File: config.mk
export PLATFORM = ihp-sg13g2
export DESIGN_NAME = sram_ctrl_flat
export DESIGN_NICKNAME = d
export VERILOG_FILES = /design/src/rtl/sram_ctrl_if.sv /design/src/rtl/sram_ctrl.sv /design/src/flat_wrapper.sv
export SDC_FILE = /design/constraint.sdc
export NUM_CORES = 1
export LEC_CHECK = 0
export BUFFER_PORTS_ARGS = -buffer_cell sg13g2_buf_2
export CAP_MARGIN = 15
export CORE_ASPECT_RATIO = 0.9
export CORE_MARGIN = 25
export CORE_UTILIZATION = 49
export DETAILED_ROUTE_END_ITERATION = 8
export GPL_TIMING_DRIVEN = 0
export HOLD_SLACK_MARGIN = 0.06
export PLACE_DENSITY_LB_ADDON = 0.1
export SLEW_MARGIN = 40
export SYNTH_ARGS = -nofsm -noshare
export SYNTH_HDL_FRONTEND = slang
export SYNTH_SLANG_ARGS = --single-unit
File: constraint.sdc
create_clock -name clk -period 0.9 [get_ports clk]
set_input_delay 0.135 -clock clk [delete_from_list [all_inputs] [get_ports clk]]
set_output_delay 0.135 -clock clk [all_outputs]
set_load 0.02 [all_outputs]
File: src/rtl/sram_ctrl_if.sv
// CPU-side load/store handshake and 16-bit asynchronous SRAM pins for sram_ctrl.
// The slave modport is the controller's view; the master modport is the
// CPU pipeline plus SRAM device that surround it.
interface sram_ctrl_if;
    logic        rd_en;
    logic        wr_en;
    logic [31:0] address;
    logic [31:0] write_data;
    logic [31:0] read_data;
    logic        ready;
    logic [17:0] sram_addr;
    logic [15:0] sram_dq_out;
    logic        sram_dq_oe;
    logic [15:0] sram_dq_in;
    logic        sram_we_n;

    modport slave (
        input  rd_en, wr_en, address, write_data, sram_dq_in,
        output read_data, ready, sram_addr, sram_dq_out, sram_dq_oe, sram_we_n
    );

    modport master (
        output rd_en, wr_en, address, write_data, sram_dq_in,
        input  read_data, ready, sram_addr, sram_dq_out, sram_dq_oe, sram_we_n
    );
endinterface

File: src/rtl/sram_ctrl.sv
// Splits one 32-bit CPU load/store into two timed 16-bit SRAM half-accesses
// (low half, then high half) and stalls the pipeline via ready until done.
module sram_ctrl #(
    parameter int unsigned WAIT_CYCLES = 2,
    parameter logic [31:0] BASE_ADDR   = 32'd1024
) (
    input  logic       clk,
    input  logic       rst,
    sram_ctrl_if.slave bus
);

    typedef enum logic [1:0] {IDLE, LOW, HIGH, DONE} state_e;

    // Counter value on the final cycle of a LOW or HIGH phase.
    localparam logic [3:0] LAST_CNT = 4'(WAIT_CYCLES - 1);

    state_e      state_q, state_d;
    logic [3:0]  cnt_q, cnt_d;
    logic [31:0] addr_q, addr_d;
    logic [31:0] wdata_q, wdata_d;
    logic        is_wr_q, is_wr_d;
    logic [31:0] read_data_q, read_data_d;
    logic [17:0] sram_addr_q, sram_addr_d;
    logic [15:0] dq_out_q, dq_out_d;
    logic        we_n_q, we_n_d;
    logic        oe_q, oe_d;
    logic [31:0] offset_d;
    logic        req;
    logic        unused_offset_bits;

    assign req = bus.rd_en | bus.wr_en;

    // Only bits [18:2] of the rebased address reach the 17-bit word index.
    assign unused_offset_bits = ^{offset_d[31:19], offset_d[1:0]};

    // Sequencing: accept a request in IDLE, time each half, capture read halves.
    always_comb begin
        // NOTE: every signal written here gets a default first, so no path
        // leaves one unassigned and no latch is inferred.
        state_d     = state_q;
        cnt_d       = cnt_q + 4'd1;
        addr_d      = addr_q;
        wdata_d     = wdata_q;
        is_wr_d     = is_wr_q;
        read_data_d = read_data_q;
        case (state_q)
            IDLE: begin
                cnt_d = '0;
                if (req) begin
                    // A store wins when both enables are high.
                    addr_d  = bus.address;
                    wdata_d = bus.write_data;
                    is_wr_d = bus.wr_en;
                    state_d = LOW;
                end
            end
            LOW: begin
                if (cnt_q == LAST_CNT) begin
                    cnt_d   = '0;
                    state_d = HIGH;
                    if (!is_wr_q) read_data_d[15:0] = bus.sram_dq_in;
                end
            end
            HIGH: begin
                if (cnt_q == LAST_CNT) begin
                    cnt_d   = '0;
                    state_d = DONE;
                    if (!is_wr_q) read_data_d[31:16] = bus.sram_dq_in;
                end
            end
            default: begin
                // DONE lasts one cycle and never restarts the same request.
                cnt_d   = '0;
                state_d = IDLE;
            end
        endcase
    end

    // SRAM pin values for the state being entered, so pins change only on edges.
    always_comb begin
        offset_d    = addr_d - BASE_ADDR;
        sram_addr_d = '0;
        dq_out_d    = '0;
        we_n_d      = 1'b1;
        oe_d        = 1'b0;
        case (state_d)
            LOW: begin
                sram_addr_d = {offset_d[18:2], 1'b0};
                if (is_wr_d) begin
                    we_n_d   = 1'b0;
                    oe_d     = 1'b1;
                    dq_out_d = wdata_d[15:0];
                end
            end
            HIGH: begin
                sram_addr_d = {offset_d[18:2], 1'b1};
                if (is_wr_d) begin
                    we_n_d   = 1'b0;
                    oe_d     = 1'b1;
                    dq_out_d = wdata_d[31:16];
                end
            end
            default: ;
        endcase
    end

    // State and pin registers; reset aborts any access in flight.
    always_ff @(posedge clk) begin
        // NOTE: non-blocking assignments here so every flop samples the
        // pre-edge values, independent of statement order.
        if (rst) begin
            state_q     <= IDLE;
            cnt_q       <= '0;
            addr_q      <= '0;
            wdata_q     <= '0;
            is_wr_q     <= 1'b0;
            read_data_q <= '0;
            sram_addr_q <= '0;
            dq_out_q    <= '0;
            we_n_q      <= 1'b1;
            oe_q        <= 1'b0;
        end else begin
            state_q     <= state_d;
            cnt_q       <= cnt_d;
            addr_q      <= addr_d;
            wdata_q     <= wdata_d;
            is_wr_q     <= is_wr_d;
            read_data_q <= read_data_d;
            sram_addr_q <= sram_addr_d;
            dq_out_q    <= dq_out_d;
            we_n_q      <= we_n_d;
            oe_q        <= oe_d;
        end
    end

    assign bus.ready       = ~req | (state_q == DONE);
    assign bus.read_data   = read_data_q;
    assign bus.sram_addr   = sram_addr_q;
    assign bus.sram_dq_out = dq_out_q;
    assign bus.sram_we_n   = we_n_q;
    assign bus.sram_dq_oe  = oe_q;

endmodule
File: src/flat_wrapper.sv
// flat-port wrapper written by rule: the top's interface ports become plain ports
module sram_ctrl_flat 
#(
    parameter int unsigned WAIT_CYCLES = 2,
    parameter logic [31:0] BASE_ADDR   = 32'd1024
)
  (clk, rst, bus_rd_en, bus_wr_en, bus_address, bus_write_data, bus_sram_dq_in, bus_read_data, bus_ready, bus_sram_addr, bus_sram_dq_out, bus_sram_dq_oe, bus_sram_we_n);
  sram_ctrl_if bus_i ();
  input  logic clk;
  input  logic rst;
  input wire logic [$bits(bus_i.rd_en)-1:0] bus_rd_en;
  input wire logic [$bits(bus_i.wr_en)-1:0] bus_wr_en;
  input wire logic [$bits(bus_i.address)-1:0] bus_address;
  input wire logic [$bits(bus_i.write_data)-1:0] bus_write_data;
  input wire logic [$bits(bus_i.sram_dq_in)-1:0] bus_sram_dq_in;
  output wire logic [$bits(bus_i.read_data)-1:0] bus_read_data;
  output wire logic [$bits(bus_i.ready)-1:0] bus_ready;
  output wire logic [$bits(bus_i.sram_addr)-1:0] bus_sram_addr;
  output wire logic [$bits(bus_i.sram_dq_out)-1:0] bus_sram_dq_out;
  output wire logic [$bits(bus_i.sram_dq_oe)-1:0] bus_sram_dq_oe;
  output wire logic [$bits(bus_i.sram_we_n)-1:0] bus_sram_we_n;
  assign bus_i.rd_en = bus_rd_en;
  assign bus_i.wr_en = bus_wr_en;
  assign bus_i.address = bus_address;
  assign bus_i.write_data = bus_write_data;
  assign bus_i.sram_dq_in = bus_sram_dq_in;
  assign bus_read_data = bus_i.read_data;
  assign bus_ready = bus_i.ready;
  assign bus_sram_addr = bus_i.sram_addr;
  assign bus_sram_dq_out = bus_i.sram_dq_out;
  assign bus_sram_dq_oe = bus_i.sram_dq_oe;
  assign bus_sram_we_n = bus_i.sram_we_n;
  sram_ctrl #(.WAIT_CYCLES(WAIT_CYCLES), .BASE_ADDR(BASE_ADDR)) u_core (.clk(clk), .rst(rst), .bus(bus_i));
endmodule
==> flow_summary.ini, run 1 <==
[status]
run_status = finished, violations left
violations_in_the_final_reports = fanout limit, setup timing

[final_layout]
layout.cells.most_common = buf_2
final_cell_mix = buf_2, nand2_2, tiehi
antenna_cells = 0
drive_gt1_share_pct = 53.8
synthToLayoutAreaGrowth_pct = 80.7
total_number_of_nets_in_the_final_design = 1140

[global_route]
via_count_of_the_first_global_routing_pass = 6190
grt_pass1_wl_mm = 49.4
grtUsageTotal_pct = 11.5
largest_net_degree_at_the_start_of_global_routing = 17
grt_antenna_before_repair = 0
global_route.overflow_total = 0

[synthesis]
synth-seq-cells = 124
syn-instance-count = 562
synth-warning-count = 1
synth_seq_area_share_pct = 58.8
synth_area_per_cell_um2 = 18.4
synth_cell_type_count = 33
synthesis.area_um2 = 10300

[floorplanning]
placementRows = 36
die-area_um2 = 38100
core_region_area_um2 = 20700
floorplan.initialDensity_pct = 49.9
tap-cell-count = 0
die_w_um = 203
die_h_um = 188
number_of_top_level_design_ports = 153

[sta]
final_critical_path_setup_slack_ns = -0.375
worstMarginPinSlew_ns = 0.328
setup_viol_count_final = 123
final_max_slew_viol_count = 0
fanout_violations = 1
final.setup_skew_ns = 0.0203
unrepaired_setup_endpoints_after_global_routing = yes
timing_hold_violations_final = 0
max_frequency_mhz = 784
fin_crit_ns = 1.28
hold_ws_ns = 0.0879
final_min_period_over_clock_period_pct = 142
slew-limit-headroom_pct = 86.9

[power_and_ir_drop]
power.ir.vdd_worst_mv = 26.3
power.internal_mw = 14.8
p_seq_share_pct = 42.8
switchingPower_mw = 3.95
netSwitchingFraction_pct = 21.0
total_power_divided_by_cell_area_nw_per_um2 = 1010
power_leakage_nw = 375
power.clock.fraction_pct = 40.6
pwr-share-comb_pct = 16.6

[clock_network]
clock_path_buffers = 3
numCtsBuffers = 49
clock_tree.htree_level_count = 5
clk_latency_ns = 0.38
cts-root-buf = buf_8
cts_num_sinks = 124
cts.reportedPaths.clkPinSlew_ns = 0.03
cts_tree = built

[worst_setup_path]
crit_path_cell_trace = nor2_2 -> buf_1 -> buf_2 -> nand2_1 -> a21oi_2 -> nand2b_2 -> buf_16 -> buf_16 -> buf_16 -> a21oi_2
timing.critical_path.slowest_cell_delay_ns = 0.21
rrSetupSlack_ns = -0.38
worstSetupPathType = reg -> reg
critical_path_s_slowest_cell = dfrbpq_2
cp_data_arrival_time_ns = 1.52
worst-path-max-fanout = 8
worst_setup_path_end_kind = flop
cp_top_family = buffers and inverters
cp_data_required_time_ns = 1.15
critPathMostFrequentCell = buf_16
startpoint_type_of_the_worst_setup_path = flop
worstPathBufferInverterCount = 5

[detailed_routing]
post_detailed_route_drc_marker_count = 0
wire_per_inst_um = 37.2
drt-initial-drc-count = 564
wirelength_mm = 39.3
num_vias = 6532
via_per_inst = 6.17
detailedRoute.firstPassIterationCount = 5
antenna_left = 0

[placed_design]
place_congestion = 0.514
port_buffers = 137
place_worst_setup_slack_ns = -0.957
detailed_place_hpwl_mm = 18.7

[flow_run]
max_cap_violations = 0

[hold_path]
min-delay-path-class = in -> reg
## sequential cells by signal, summed over array words and instances (netlist names)
register	count
u_core.bus.read_data	32
u_core.wdata_q	32
u_core.bus.sram_addr	18
u_core.addr_q	17
u_core.bus.sram_dq_out	16
u_core.cnt_q	4
u_core.state_q	2
u_core.bus.sram_dq_oe	1
u_core.bus.sram_we_n	1
u_core.is_wr_q	1
## synthesized netlist by cell type
| cell type | count | share of area, % |
|---|---|---|
| a21oi_1 | 81 | 7.1 |
| a21oi_2 | 26 | 3.7 |
| xor2_1 | 3 | 0.42 |
| a21o_1 | 4 | 0.49 |
| nor4_2 | 2 | 0.42 |
| nor2_2 | 5 | 0.53 |
| nor3_1 | 11 | 0.97 |
| nor3_2 | 3 | 0.47 |
| nand2_1 | 160 | 11 |
| nor2_1 | 14 | 0.98 |
| mux2_1 | 3 | 0.53 |
| buf_4 | 6 | 0.84 |
| nand2_2 | 22 | 2.3 |
| a22oi_1 | 16 | 1.7 |
| and3_1 | 1 | 0.12 |
| buf_1 | 7 | 0.49 |
| and2_1 | 4 | 0.35 |
| dfrbpq_1 | 124 | 59 |
| nor2b_1 | 12 | 1.1 |
| and4_1 | 1 | 0.14 |
| nand2b_1 | 4 | 0.35 |
| o21ai_1 | 3 | 0.26 |
| nand2b_2 | 2 | 0.28 |
| xnor2_1 | 6 | 0.84 |
| tiehi | 1 | 0.070 |
| nor2b_2 | 2 | 0.25 |
| or3_1 | 2 | 0.25 |
| a221oi_1 | 1 | 0.14 |
| inv_1 | 7 | 0.37 |
| nor4_1 | 2 | 0.21 |
| buf_8 | 14 | 3.2 |
| nand3_1 | 3 | 0.26 |
| buf_2 | 10 | 0.88 |
## path summary, 6_finish.rpt
check | start | end | cells past startpoint
setup / recovery | u_core.state_q[1]$_SDFF_PP0_ | u_core.bus.sram_dq_out[9]$_SDFF_PP0_ | 10
hold / removal | bus_rd_en | u_core.is_wr_q$_SDFF_PP0_ | 4
setup reg to reg | u_core.state_q[1]$_SDFF_PP0_ | u_core.bus.sram_dq_out[9]$_SDFF_PP0_ | 10
hold reg to reg | u_core.bus.read_data[8]$_SDFFE_PP0P_ | u_core.bus.read_data[8]$_SDFFE_PP0P_ | 2
## logic make-up (layout without fill, tap and decap cells)
family / after synthesis / after routing / share of synthesized area, %
xor+xnor: 9 / 9 / 1.26
compound gates: 131 / 131 / 13.3
mux: 3 / 3 / 0.527
flops: 124 / 124 / 58.8
other cells: 1 / 124 / 0.0703
buf+inv: 44 / 417 / 5.78
simple gates: 250 / 250 / 20.2
## metrics by stage
stage	instance area, um^2	utilization, %	setup TNS [ns]	power (mW)	std cells
floorplan	11500	-	-3.75	8.95	685
detailed placement	13000	62.6	-73.29	9.52	855
CTS	18100	87.3	-19.29	18.1	1043
finish	18700	90.2	-29.62	18.8	1058
global placement	12700	61.4	-16.93	9.40	822
global route	18700	90.2	-37.73	19.2	1058
## tightest hold or removal path: cells and delay by family
kind,cells,cell delay (ns)
buffers and inverters,2,0.13
AOI/OAI and AO/OA,2,0.17
## routing by layer
| metal | vias to the layer above | track usage, % | wire length, um |
|---|---|---|---|
| Metal4 | 14 | 1.08 | 3910 |
| Metal1 | 2845 | - | - |
| Metal2 | 3199 | 31.5 | 20900 |
| Metal3 | 474 | 15.5 | 14500 |
| Metal5 | - | 0 | 39 |
## layout make-up
class	instances	area, um^2
Buffer	31	827
Fill cell	500	2040
Sequential cell	124	6090
Inverter	7	49.0
Clock inverter	4	21.8
Clock buffer	49	1500
Tie cell	124	900
Timing Repair Buffer	326	4700
Multi-Input combinational cell	393	4580
## timing repair
action / in CTS / in global routing
endpoints found under the setup margin: 120 / 125
hold buffers: 70 / 1
resized for setup: 279 / 109
pin swaps: 92 / 72
setup buffers: 72 / 29
hold endpoints to repair: 109 / 1
## power groups by stage
stage / Sequential (mW) / Clock (mW) / Combinational (mW)
2_1_floorplan: 8.13 / 0 / 0.817
3_3_place_gp: 8.05 / 0 / 1.34
3_5_place_dp: 8.07 / 0 / 1.45
4_1_cts: 8.01 / 7.41 / 2.65
5_1_grt: 8.07 / 7.87 / 3.23
6_report: 8.05 / 7.64 / 3.11
Note: power is estimated with default switching activity, not from simulation.
==> run 2: changes to the inputs <==
--- a/config.mk
+++ b/config.mk
@@ -6,10 +6,11 @@
 export NUM_CORES = 1
 export LEC_CHECK = 0
 export BUFFER_PORTS_ARGS = -buffer_cell sg13g2_buf_2
-export CAP_MARGIN = 15
+export CAP_MARGIN = 20
 export CORE_ASPECT_RATIO = 0.9
 export CORE_MARGIN = 25
-export CORE_UTILIZATION = 49
+export CORE_UTILIZATION = 50
+export CTS_BUF_LIST = sg13g2_buf_4
 export DETAILED_ROUTE_END_ITERATION = 8
 export GPL_TIMING_DRIVEN = 0
 export HOLD_SLACK_MARGIN = 0.06
==> run 2 against run 1 <==
The run ends with hold timing, fanout limit, setup timing unresolved. Hold slack got worse by 0.12 ns. Via count fell by 7.7%. Register-to-register slack improved by 0.02 ns. Final area fell by 6.0%. Maximum frequency rose by 1.3%. Wire length fell by 15%. Sequential share of layout area rose by 2.1 points. Die area fell by 1.5%. Clock power fell by 52%. Largest cell class unchanged. Largest power group unchanged.
==> flow_summary.ini, run 2 (synthesis gave the netlist of run 1 again) <==
[global_route]
global_route.overflow_total = 0
global_route_metal4_usage_pct = 0.466
grt_antenna_before_repair = 0
via_count_of_the_first_global_routing_pass = 5859
largest_net_degree_at_the_start_of_global_routing = 17
grtUsageTotal_pct = 10.3
gr-max-usage-layer = Metal2
metal3_usage_pct = 14.5
grt_pass1_wl_mm = 43.5
metal2_usage_pct = 28.0

[clock_network]
cts.reportedPaths.clkPinSlew_ns = 0.05
cts-root-buf = buf_4
ctsHoldBuffers = 69
clock_path_buffers = 3
cts_num_sinks = 124
clock_tree.htree_level_count = 5
numCtsBuffers = 49
cts_tree = built
clk_latency_ns = 0.39

[worst_setup_path]
worst_setup_path_end_kind = flop
cp_data_required_time_ns = 1.16
cp_data_arrival_time_ns = 1.52
worstSetupPathType = reg -> reg
worst-path-max-fanout = 8
startpoint_type_of_the_worst_setup_path = flop

[sta]
worstMarginPinSlew_ns = 0.290
hold_ws_ns = -0.0313
timing_hold_violations_final = 1
max_frequency_mhz = 795
final.setup_skew_ns = 0.0168
final_min_period_over_clock_period_pct = 140
fanout_violations = 1
unrepaired_setup_endpoints_after_global_routing = yes
final_max_slew_viol_count = 0
fin_crit_ns = 1.26
final_critical_path_setup_slack_ns = -0.359
slew-limit-headroom_pct = 88.4
setup_viol_count_final = 124

[detailed_routing]
num_vias = 6026
via_per_inst = 5.74
wirelength_mm = 33.5
post_detailed_route_drc_marker_count = 0
detailedRoute.firstPassIterationCount = 5
wire_per_inst_um = 31.9
drt-initial-drc-count = 396
antenna_left = 0

[final_layout]
final_cell_mix = buf_2, nand2_2, tiehi
multi_input_area_um2 = 4500
final_cell_count_no_fill = 1050
total_number_of_nets_in_the_final_design = 1131
drive_gt1_share_pct = 51.7
synthToLayoutAreaGrowth_pct = 69.9
final.fill_count = 564
antenna_cells = 0
design_area_um2 = 17600
layout.area.seq_um2 = 6090
layout.cells.most_common = buf_2

[power_and_ir_drop]
total_power_divided_by_cell_area_nw_per_um2 = 827
pwr-share-comb_pct = 19.4
power.internal_mw = 11.4
switchingPower_mw = 3.10
p_seq_share_pct = 55.2
power.ir.vdd_worst_mv = 11.2
power.clock.fraction_pct = 25.3
netSwitchingFraction_pct = 21.4
power_leakage_nw = 351

[placed_design]
cell_area_placed_um2 = 13000
place_congestion = 0.515
detailed_place_hpwl_mm = 18.6
port_buffers = 137
numPlacedInstances = 855

[floorplanning]
die-area_um2 = 37600
core_region_area_um2 = 19900
number_of_top_level_design_ports = 153
die_w_um = 202
floorplan.initialDensity_pct = 51.8
die_h_um = 186
placementRows = 35
tap-cell-count = 0

[flow_run]
max_cap_violations = 0

[status]
violations_in_the_final_reports = hold timing, fanout limit, setup timing
run_status = finished, violations left

[hold_path]
min-delay-path-class = in -> reg
[run 2: worst paths after layout]
path / startpoint / slack [ns] / end / depth (start not counted)
hold reg to reg: u_core.wdata_q[20]$_SDFF_PP0_ / 0.29 / u_core.bus.sram_dq_out[4]$_SDFF_PP0_ / 2
setup / recovery: u_core.state_q[0]$_SDFF_PP0_ / -0.36 / u_core.bus.sram_dq_out[5]$_SDFF_PP0_ / 10
setup reg to reg: u_core.state_q[0]$_SDFF_PP0_ / -0.36 / u_core.bus.sram_dq_out[5]$_SDFF_PP0_ / 10
hold / removal: rst / -0.03 / u_core.is_wr_q$_SDFF_PP0_ / 3
[run 2: metal layers]
metal	up-vias	share of wire (%)	routed length [um]
Metal3	341	37	12300
Metal1	2815	-	-
Metal4	19	7.1	2380
Metal2	2851	56	18700
Metal5	-	0.36	120
[run 2: stage by stage]
step / setup TNS (ns) / util, % / power, mW / setup slack (ns) / hold slack [ns]
2_1_floorplan: -3.75 / - / 8.95 / -0.0896 / 0.196
3_3_place_gp: -16.04 / 63.8 / 9.39 / -0.236 / 0.268
3_5_place_dp: -69.79 / 65.0 / 9.50 / -0.881 / 0.277
4_1_cts: -22.75 / 84.9 / 13.9 / -0.274 / -0.122
5_1_grt: -36.17 / 88.0 / 14.9 / -0.392 / -0.0581
6_report: -30.12 / 88.0 / 14.5 / -0.359 / -0.0313
[run 2: power groups by stage]
| stage | Sequential, mW | Combinational (mW) | Clock, mW |
|---|---|---|---|
| after floorplan | 8.13 | 0.817 | 0 |
| after global placement | 8.06 | 1.33 | 0 |
| after CTS | 7.99 | 2.40 | 3.54 |
| final | 8.02 | 2.82 | 3.67 |
| after global routing | 8.03 | 2.97 | 3.93 |
| after detailed placement | 8.07 | 1.43 | 0 |
[run 2: area by class of cell]
type | instances | share of cell area, %
Clock buffer | 49 | 4.05
Timing Repair Buffer | 316 | 25.7
Clock inverter | 5 | 0.155
Inverter | 7 | 0.248
Tie cell | 124 | 5.13
Multi-Input combinational cell | 393 | 25.7
Buffer | 32 | 4.34
Sequential cell | 124 | 34.7
[run 2: critical path, cell delays in order, from the launching register on]
cell	delay [ns]
dfrbpq_2	0.24
inv_1	0.08
a21oi_1	0.15
nor2_2	0.10
buf_8	0.09
nand2b_2	0.10
buf_8	0.09
buf_16	0.07
buf_16	0.07
buf_16	0.07
a21oi_2	0.06
[run 2: repair_timing]
item                       in CTS  in global routing
pin swaps                     106                 68
setup buffers                  55                 37
gates resized for setup       254                 77
hold endpoints to repair      111                  1
setup endpoints to repair     119                127
cloned                          0                  0
==> run 3: changes to the inputs <==
==> constraint.sdc (replaced) <==
create_clock -name clk -period 0.9 [get_ports clk]
set_input_delay 0.045 -clock clk [delete_from_list [all_inputs] [get_ports clk]]
set_output_delay 0.045 -clock clk [all_outputs]
set_load 0.02 [all_outputs]
==> run 3 against run 2 <==
The run still ends with hold timing, fanout limit, setup timing unresolved. Wire length decreased by 3.6%. Sequential share of layout area increased by 0.31 points. Critical path depth decreased by 3. Flip-flop and latch count unchanged. Clock power about the same. Sequential power about the same. Utilization decreased by 0.85 points. Count of clock-buffer cells in the layout unchanged. Critical path type unchanged. Critical endpoint is now u_core.bus.sram_addr[17]$_SDFF_PP0_.
==> flow_summary.ini, run 3 (synthesis gave the netlist of run 1 again) <==
[worst_setup_path]
worstPathBufferInverterCount = 2
cp_data_required_time_ns = 1.18
critical_path_s_slowest_cell = dfrbpq_2
startpoint_type_of_the_worst_setup_path = flop
rr_worst_depth = 7
crit_path_cell_trace = nor2_2 -> nor2b_2 -> buf_8 -> buf_8 -> mux2_1 -> nor2b_1 -> mux2_1
worst_r2r_endpoint = u_core.bus.sram_addr[17]$_SDFF_PP0_
rrSetupSlack_ns = -0.31
cp_data_arrival_time_ns = 1.49
worst-path-max-fanout = 6
worstSetupPathType = reg -> reg
crit_path_start = u_core.state_q[1]$_SDFF_PP0_
reg2reg_from = u_core.state_q[1]$_SDFF_PP0_
worst_setup_path_end_kind = flop
timing.critical_path.slowest_cell_delay_ns = 0.22
cp_top_family = simple AND/OR/NAND/NOR gates

[final_layout]
postLayoutCoreUtil_pct = 87.2
layout.cells.most_common = buf_2
final_cell_mix = buf_2, nand2_2, tiehi
synthToLayoutAreaGrowth_pct = 68.3
design_area_um2 = 17400
final.fill_count = 593
total_number_of_nets_in_the_final_design = 1128
antenna_cells = 0
drive_gt1_share_pct = 50.9

[placed_design]
cell_area_placed_um2 = 13000
place_congestion = 0.515
place_worst_setup_slack_ns = -0.881
detailed_place_hpwl_mm = 18.6
port_buffers = 137

[sta]
unrepaired_setup_endpoints_after_global_routing = yes
final.setup.tns_ns = -27.52
slew-limit-headroom_pct = 88.3
final_min_period_over_clock_period_pct = 134
timing_hold_violations_final = 1
fin_crit_ns = 1.21
final.setup_skew_ns = 0.0174
worstMarginPinSlew_ns = 0.293
fanout_violations = 1
setup_viol_count_final = 119
final_critical_path_setup_slack_ns = -0.309
max_frequency_mhz = 827
hold_ws_ns = -0.0292
final_max_slew_viol_count = 0

[floorplanning]
placementRows = 35
die_w_um = 202
floorplan.initialDensity_pct = 51.8
tap-cell-count = 0
die_h_um = 186
number_of_top_level_design_ports = 153
die-area_um2 = 37600
core_region_area_um2 = 19900

[detailed_routing]
metal2_length_mm = 17.7
via_per_inst = 5.58
wirelength_mm = 32.2
post_detailed_route_drc_marker_count = 0
route.top_layer_used = Metal5
antenna_left = 0
metal4RoutedLength_mm = 2.81
wl_metal3_mm = 11.7
detailedRoute.firstPassIterationCount = 5
wire_per_inst_um = 30.8
drt-initial-drc-count = 345
num_vias = 5842

[clock_network]
clk_latency_ns = 0.39
clock_path_buffers = 3
cts.reportedPaths.clkPinSlew_ns = 0.04
cts-root-buf = buf_4
clock_tree.htree_level_count = 5
numCtsBuffers = 49
cts_tree = built
cts_num_sinks = 124

[status]
run_status = finished, violations left
violations_in_the_final_reports = hold timing, fanout limit, setup timing

[power_and_ir_drop]
total_power_divided_by_cell_area_nw_per_um2 = 828
pwr-share-comb_pct = 19.1
p_seq_share_pct = 55.7
netSwitchingFraction_pct = 21.2
power.ir.vdd_worst_mv = 18.2
power.clock.fraction_pct = 25.3
switchingPower_mw = 3.04
power_leakage_nw = 356
power.internal_mw = 11.3

[hold_path]
worst_hold_startpoint = bus_rd_en
worst_hold_path.num_cells = 3
min_delay_worst_endpoint = u_core.is_wr_q$_SDFF_PP0_
min-delay-path-class = in -> reg

[global_route]
grt_antenna_before_repair = 0
via_count_of_the_first_global_routing_pass = 5910
grt_pass1_wl_mm = 45.1
largest_net_degree_at_the_start_of_global_routing = 17
grtUsageTotal_pct = 10.8
global_route.overflow_total = 0

[flow_run]
max_cap_violations = 0
-- run 3: cell count changes in the layout (fill, tap and decap cells not counted), moves of 3 or more --
cell           change
buf_1              -4
buf_16             -5
dfrbpq_2           -3
nor2_1             +3
dlygate4sd3_1      +4
nor2_2             -3
dfrbpq_1           +3
-- run 3: metrics by stage --
stage / hold slack, ns / power [mW] / cells
3_5_place_dp: 0.195 / 9.50 / 855
5_1_grt: -0.0635 / 14.8 / 1047
4_1_cts: -0.212 / 13.9 / 1031
3_3_place_gp: 0.192 / 9.39 / 822
2_1_floorplan: 0.106 / 8.95 / 685
6_report: -0.0292 / 14.4 / 1047
-- run 3: how the worst max path moves through the flow --
stage / cells past startpoint / slack (ns) / to
floorplan: 7 / -0.09 / u_core.bus.sram_addr[17]$_SDFF_PP0_
global placement: 7 / -0.24 / u_core.bus.sram_dq_out[9]$_SDFF_PP0_
detailed placement: 11 / -0.88 / u_core.wdata_q[22]$_SDFF_PP0_
CTS: 11 / -0.27 / u_core.bus.sram_dq_out[9]$_SDFF_PP0_
global route: 7 / -0.36 / u_core.bus.sram_addr[17]$_SDFF_PP0_
finish: 7 / -0.31 / u_core.bus.sram_addr[17]$_SDFF_PP0_
-- run 3: power by group through the flow --
stage	combinational (mW)	clock (mW)	sequential, mW
2_1_floorplan	0.817	0	8.13
3_3_place_gp	1.33	0	8.06
3_5_place_dp	1.43	0	8.07
4_1_cts	2.41	3.54	7.99
5_1_grt	2.89	3.92	8.02
6_report	2.74	3.64	8.01
-- run 3: area by class of cell --
| type | count | area (um^2) | area share, % |
|---|---|---|---|
| clock buffers | 49 | 711 | 4.09 |
| clock inverters | 5 | 27.2 | 0.157 |
| plain buffers | 33 | 786 | 4.52 |
| inverters | 7 | 43.5 | 0.251 |
| flip-flops and latches | 124 | 6090 | 35.0 |
| multi-input cells | 393 | 4490 | 25.8 |
| tie cells | 124 | 900 | 5.18 |
| repair buffers | 312 | 4340 | 25.0 |
-- run 3: worst reg2reg max path, stage delays in order, from the launching register on --
cell      delay, ns
dfrbpq_2       0.22
nor2_2         0.10
nor2b_2        0.16
buf_8          0.12
buf_8          0.08
mux2_1         0.20
nor2b_1        0.11
mux2_1         0.11
-- run 3: per-layer routing --
layer	vias to the layer above	global-route usage, %
Metal5	-	0
Metal1	2808	-
Metal4	2	1.01
Metal2	2733	29.5
Metal3	299	14.6
-- run 3: repair_timing --
item,in CTS,in global routing
hold buffers,72,1
pin swaps,99,57
gates resized for setup,241,75
setup buffers,56,23
setup endpoints to repair,119,124
endpoints found under the hold margin,116,2
